==> src/rtl/alu_multibyte_seq.sv <==
// Multi-byte sequencer driving an 8-bit ALU one byte per clock.
// Chains carry/borrow to build 16..32-bit add, sub, compare and shifts.
module alu_multibyte_seq #(
    parameter int NBYTES = 2
) (
    input  logic                  CLK,
    input  logic                  RST_N,
    input  logic                  START,
    input  logic [2:0]            OP,
    input  logic [8*NBYTES-1:0]   OPA,
    input  logic [8*NBYTES-1:0]   OPB,
    input  logic                  CIN_IN,
    output logic [3:0]            ALU_SEL,
    output logic [7:0]            ALU_A,
    output logic [7:0]            ALU_B,
    output logic                  ALU_CIN,
    input  logic [7:0]            ALU_RESULT,
    input  logic                  ALU_C,
    input  logic                  ALU_Z,
    output logic [8*NBYTES-1:0]   RES,
    output logic                  C_OUT,
    output logic                  Z_OUT,
    output logic                  BUSY,
    output logic                  DONE
);
    localparam int KW = (NBYTES > 2) ? 2 : 1;
    localparam logic [KW-1:0] LAST = KW'(NBYTES - 1);

    typedef logic [NBYTES-1:0][7:0] word_t;

    typedef enum logic [1:0] {
        S_IDLE,
        S_RUN,
        S_DONE
    } state_t;

    typedef enum logic [2:0] {
        OP_ADD  = 3'd0,
        OP_ADDC = 3'd1,
        OP_SUB  = 3'd2,
        OP_SUBC = 3'd3,
        OP_CMP  = 3'd4,
        OP_LSL  = 3'd5,
        OP_LSR  = 3'd6,
        OP_ILL  = 3'd7
    } op_t;

    state_t          state_q;
    state_t          state_d;
    op_t             op_q;
    word_t           a_q;
    word_t           b_q;
    word_t           work_q;
    word_t           work_d;
    logic [KW-1:0]   k_q;
    logic [KW-1:0]   cnt_q;
    logic            cr_q;
    logic            za_q;
    logic [8*NBYTES-1:0] res_q;
    logic            c_q;
    logic            z_q;

    logic            accept;
    logic            first;
    logic            last;
    logic            is_shift;

    assign accept   = (state_q == S_IDLE) && START && (OP != 3'd7);
    assign first    = (cnt_q == '0);
    assign last     = (cnt_q == LAST);
    assign is_shift = (op_q == OP_LSL) || (op_q == OP_LSR);

    assign RES   = res_q;
    assign C_OUT = c_q;
    assign Z_OUT = z_q;
    assign BUSY  = (state_q != S_IDLE);
    assign DONE  = (state_q == S_DONE);

    // State register.
    always_ff @(posedge CLK) begin
        if (!RST_N) begin
            state_q <= S_IDLE;
        end else begin
            state_q <= state_d;
        end
    end

    // Next state, ALU drive and the work word with the current byte merged in.
    always_comb begin
        state_d         = state_q;
        ALU_SEL         = 4'd14;
        ALU_A           = 8'd0;
        ALU_B           = 8'd0;
        ALU_CIN         = 1'b0;
        work_d          = work_q;
        work_d[k_q]     = ALU_RESULT;
        unique case (state_q)
            S_IDLE: begin
                if (accept) begin
                    state_d = S_RUN;
                end
            end
            S_RUN: begin
                ALU_A   = a_q[k_q];
                ALU_B   = is_shift ? 8'd0 : b_q[k_q];
                ALU_CIN = cr_q;
                unique case (1'b1)
                    (op_q == OP_ADD):  ALU_SEL = first ? 4'd0 : 4'd1;
                    (op_q == OP_ADDC): ALU_SEL = 4'd1;
                    (op_q == OP_SUB),
                    (op_q == OP_CMP):  ALU_SEL = first ? 4'd2 : 4'd3;
                    (op_q == OP_SUBC): ALU_SEL = 4'd3;
                    (op_q == OP_LSL):  ALU_SEL = 4'd9;
                    (op_q == OP_LSR):  ALU_SEL = 4'd10;
                    default:           ALU_SEL = 4'd14;
                endcase
                // Plain ADD/SUB start with no carry whatever CIN_IN was.
                if (first && (op_q == OP_ADD || op_q == OP_SUB)) begin
                    ALU_CIN = 1'b0;
                end
                if (last) begin
                    state_d = S_DONE;
                end
            end
            S_DONE: begin
                state_d = S_IDLE;
            end
            default: begin
                state_d = S_IDLE;
            end
        endcase
    end

    // Operand latch, per-byte accumulation and final result capture.
    always_ff @(posedge CLK) begin
        if (!RST_N) begin
            op_q   <= OP_ADD;
            a_q    <= '0;
            b_q    <= '0;
            work_q <= '0;
            k_q    <= '0;
            cnt_q  <= '0;
            cr_q   <= 1'b0;
            za_q   <= 1'b0;
            res_q  <= '0;
            c_q    <= 1'b0;
            z_q    <= 1'b0;
        end else if (accept) begin
            op_q  <= op_t'(OP);
            a_q   <= OPA;
            b_q   <= OPB;
            k_q   <= (OP == 3'd6) ? LAST : '0;
            cnt_q <= '0;
            cr_q  <= CIN_IN;
            za_q  <= 1'b1;
        end else if (state_q == S_RUN) begin
            work_q <= work_d;
            cr_q   <= ALU_C;
            za_q   <= za_q & ALU_Z;
            cnt_q  <= cnt_q + KW'(1);
            k_q    <= (op_q == OP_LSR) ? k_q - KW'(1) : k_q + KW'(1);
            if (last) begin
                if (op_q != OP_CMP) begin
                    res_q <= work_d;
                end
                c_q <= ALU_C;
                z_q <= za_q & ALU_Z;
            end
        end
    end

endmodule

==> config.mk <==
export PLATFORM = ihp-sg13g2
export DESIGN_NAME = alu_multibyte_seq
export DESIGN_NICKNAME = d
export VERILOG_FILES = /design/src/rtl/alu_multibyte_seq.sv
export SDC_FILE = /design/constraint.sdc
export NUM_CORES = 1
export LEC_CHECK = 0
export BUFFER_PORTS_ARGS = -buffer_cell sg13g2_buf_2
export CAP_MARGIN = 20
export CORE_ASPECT_RATIO = 1.25
export CORE_MARGIN = 20
export CORE_UTILIZATION = 52
export CTS_BUF_LIST = sg13g2_buf_4
export DETAILED_ROUTE_END_ITERATION = 12
export GPL_ROUTABILITY_DRIVEN = 0
export PLACE_DENSITY_LB_ADDON = 0.05
export REMOVE_ABC_BUFFERS = 1
export SLEW_MARGIN = 10
export SYNTH_ARGS = -nofsm -noshare
export SYNTH_HDL_FRONTEND = slang
export SYNTH_SLANG_ARGS = --single-unit
==> constraint.sdc <==
create_clock -name CLK -period 0.99 [get_ports CLK]
set_input_delay 0.099 -clock CLK [delete_from_list [all_inputs] [get_ports CLK]]
set_output_delay 0.099 -clock CLK [all_outputs]
set_load 0.05 [all_outputs]
==> run summary <==
• complete, but fails checks — status
• fanout limit, setup timing — violations in the final reports
• 0.482 — area share of the largest cell type after synthesis
• 0.735 — final cell utilization of the core
• 6 — R2R cell count
• 0.0809 — GRT Resource Usage Total
• 0.115 — Metal3 Track Usage GR
• sg13g2_buf_4 — library cell used as clock root buffer
• 75 — number of synthesized register bits
• 17 — cts bufs inserted
• 0 — final max-slew violation count
• state_q[1] — Worst Setup SP
• -90 ps — slack of the worst reg-to-reg path
• 447 — Gate Count Post-Synth
• 11300 um — dpl hpwl
• 637 — number of placed instances with taps included
• 2 — buffers from clock root to sink, at most
• Metal2 — most heavily used metal layer in global routing
• 7630 sq um — Cell Area, Synth
• 312 nW — cell leakage power
• 1 — Yosys Warn Count
• 1150 ps — shortest clock period the worst path allows after layout
• 4 — CTS H-tree depth
• 30 — distinct cell type count of the synthesized netlist
• 35 — # rows
• sg13g2_and2_1, sg13g2_dfrbpq_1, sg13g2_a21oi_1, sg13g2_nand2_1, sg13g2_mux2_1 — most numerous cell types in the synthesized netlist
• 175 um — DIE HEIGHT
• 75 — total number of clock tree sinks
• 677 — final-layout fill cell count
• 1.16 — post-route clock period utilization
• 14300 sq um — core region area
• 50 ps — clock-pin slew on the worst setup and hold paths
• 1050 ps — Arrival @ worst endpoint
• yes — RSZ-0062 raised after global routing
• done — CTS tree
• 6.57 ps — Worst Setup Slack post-DPL
• ALU_A[2] — CP endpoint
• 0 — ANT cells
• 0 — number of antenna violations at the first check in global routing
• 5.89 ps — Post-Route Skew
• 74 — count of final setup violators
• flip-flop — startpoint type of the worst setup path
• 0.219 — Metal2 Use GR
• 0 — count of antenna-violating nets left after detailed routing
• 22.1 um — mean routed wirelength per cell
• sg13g2_dfrbpq_1 — Top FF cell, synth
• 290 ps — worst skew pair latency
• 90 — I/O pin count
• 0.482 — portion of the post-synthesis area used by sequential elements
• RES[0] — r2r endpoint
• 0 — Final Hold Violating Endpoints
• 16.9 ps — worst hold slack after final layout
• 0 — TAP cells
• 4 — detailed-router iteration count before antenna repair
• 89 — total of buffers placed on input and output ports
• 17.1 sq um — synthesized area per cell
• 15300 um — overall routed net length
• 23600 um — wire length of the first global-routing pass
• 26000 sq um — area of the die
• sg13g2_dfrbpq_1 — cell accounting for the most synthesized area
• 654 nW/um^2 — cell area power density
• input pin to flip-flop — class of the tightest hold or removal check
• 5.21 — number of vias per cell
• 0.285 — fraction of final layout cells with drive strength greater than 1
• 9090 sq um — Placement Cell Area
• 0.534 — initial standard-cell utilization of the core
• 0 — final global-route overflow total
• 740 — Post-layout nets
• -5250 ps — Final TNS setup
• 0 — Max Cap Violations
• 37.7% — layout overhead on the synthesized area
• 694 — final non-filler cell total
• -157 ps — final setup slack of the worst path
• 0.00283 — Metal4 Resource Use GR
• 199 ps — Worst Max-Slew Pin Slew
• sg13g2_and2_1 — most frequent cell after synthesis
• 221 — drt first-iter violations
• 17 — largest net degree at the start of global routing
• flip-flop to output port — Setup Crit Path Kind
• 0 — DRC violation count after routing
• 890 ps — critical path data required time
• state_q[1] — worst r2r src
• 0.00679 V — maximum VDD drop
• output port — Critical Path Sink Type
• 3616 — vias after detailed routing
• 1 — number of max-fanout violations in the final report
• 0.872 GHz — f_max
• sg13g2_dfrbpq_1, sg13g2_and2_1, sg13g2_mux2_1 — top cells by area in the synthesized netlist
• 4 — largest fanout on the critical path
• 10500 sq um — final design instance area without fill
• 0.921 — remaining max-slew budget at the tightest pin
• 3707 — number of global-route vias before repair
• 6.86 mW — power consumption
• 148 um — overall die width
==> layout make-up <==
type / instances / area, sq um / share of cell area
inverters: 11 / 68.9 / 0.00657
multi-input cells: 321 / 3450 / 0.328
flip-flops and latches: 75 / 3690 / 0.351
tie cells: 75 / 544 / 0.0518
repair buffers: 190 / 2480 / 0.236
clock buffers: 17 / 247 / 0.0235
clock inverters: 5 / 27.2 / 0.00259
==> sequential cells by signal (all words and copies together), names as in the netlist <==
name     flops
C_OUT        1
b_q         16
a_q         16
cr_q         1
state_q      2
Z_OUT        1
za_q         1
work_q      16
op_q         3
cnt_q        1
k_q          1
RES         16
==> worst max-delay path: stages, from the launching register on <==
cell and delay (ps):
sg13g2_dfrbpq_2 190, sg13g2_buf_2 80, sg13g2_nand2b_2 130, sg13g2_buf_8 100
sg13g2_buf_16 70, sg13g2_a21oi_2 80, sg13g2_buf_8 110
==> where the power goes <==
part | internal [mW] | switching [mW]
Clock | 0.640 | 0.699
Sequential | 4.29 | 0.0530
Combinational | 0.630 | 0.548
Total | 5.56 | 1.30
==> logic make-up after synthesis <==
logic type | after synthesis | synth area share
AOI/OAI and AO/OA | 73 | 0.0916
xor gates and xnor gates | 1 | 0.00190
buffers and inverters | 50 | 0.0797
DFF | 75 | 0.482
muxes | 49 | 0.118
other | 1 | 0.000952
and+or+nand+nor | 198 | 0.226
==> worst min-delay path by stage <==
stage,start,to,slack (ps),depth (start not counted)
2_1_floorplan,RST_N,k_q,180,2
3_3_place_gp,work_q[11],work_q[11],290,2
3_5_place_dp,work_q[11],work_q[11],290,2
4_1_cts,ALU_RESULT[3],work_q[11],3,3
5_1_grt,ALU_RESULT[7],work_q[7],5,3
6_report,ALU_RESULT[7],work_q[7],20,3
==> per-layer routing <==
metal | wire length [um] | part of all wire
Metal5 | 24 | 0.0016
Metal4 | 365 | 0.024
Metal3 | 6150 | 0.40
Metal2 | 8790 | 0.57
==> cell usage in the layout (no fill, tap or decap), types with 8 or more instances in the layout <==
cell type,n
sg13g2_a21oi_1,45
sg13g2_a21oi_2,8
sg13g2_and2_1,88
sg13g2_buf_1,49
sg13g2_buf_2,84
sg13g2_buf_4,23
sg13g2_buf_8,41
sg13g2_dfrbpq_1,69
sg13g2_inv_1,13
sg13g2_mux2_1,43
sg13g2_nand2_1,44
sg13g2_nand2b_1,18
sg13g2_nand3_1,19
sg13g2_nor2_2,10
sg13g2_o21ai_1,13
sg13g2_tiehi,75
==> repair_timing <==
item	4_1_cts	5_1_grt
gates resized for setup	85	47
pin swaps	16	8
endpoints found under the hold margin	4	2
setup endpoints to repair	23	90
hold buffers	3	2
setup buffers	26	12
gates cloned	0	0
Power figures use the tool's default switching activity.
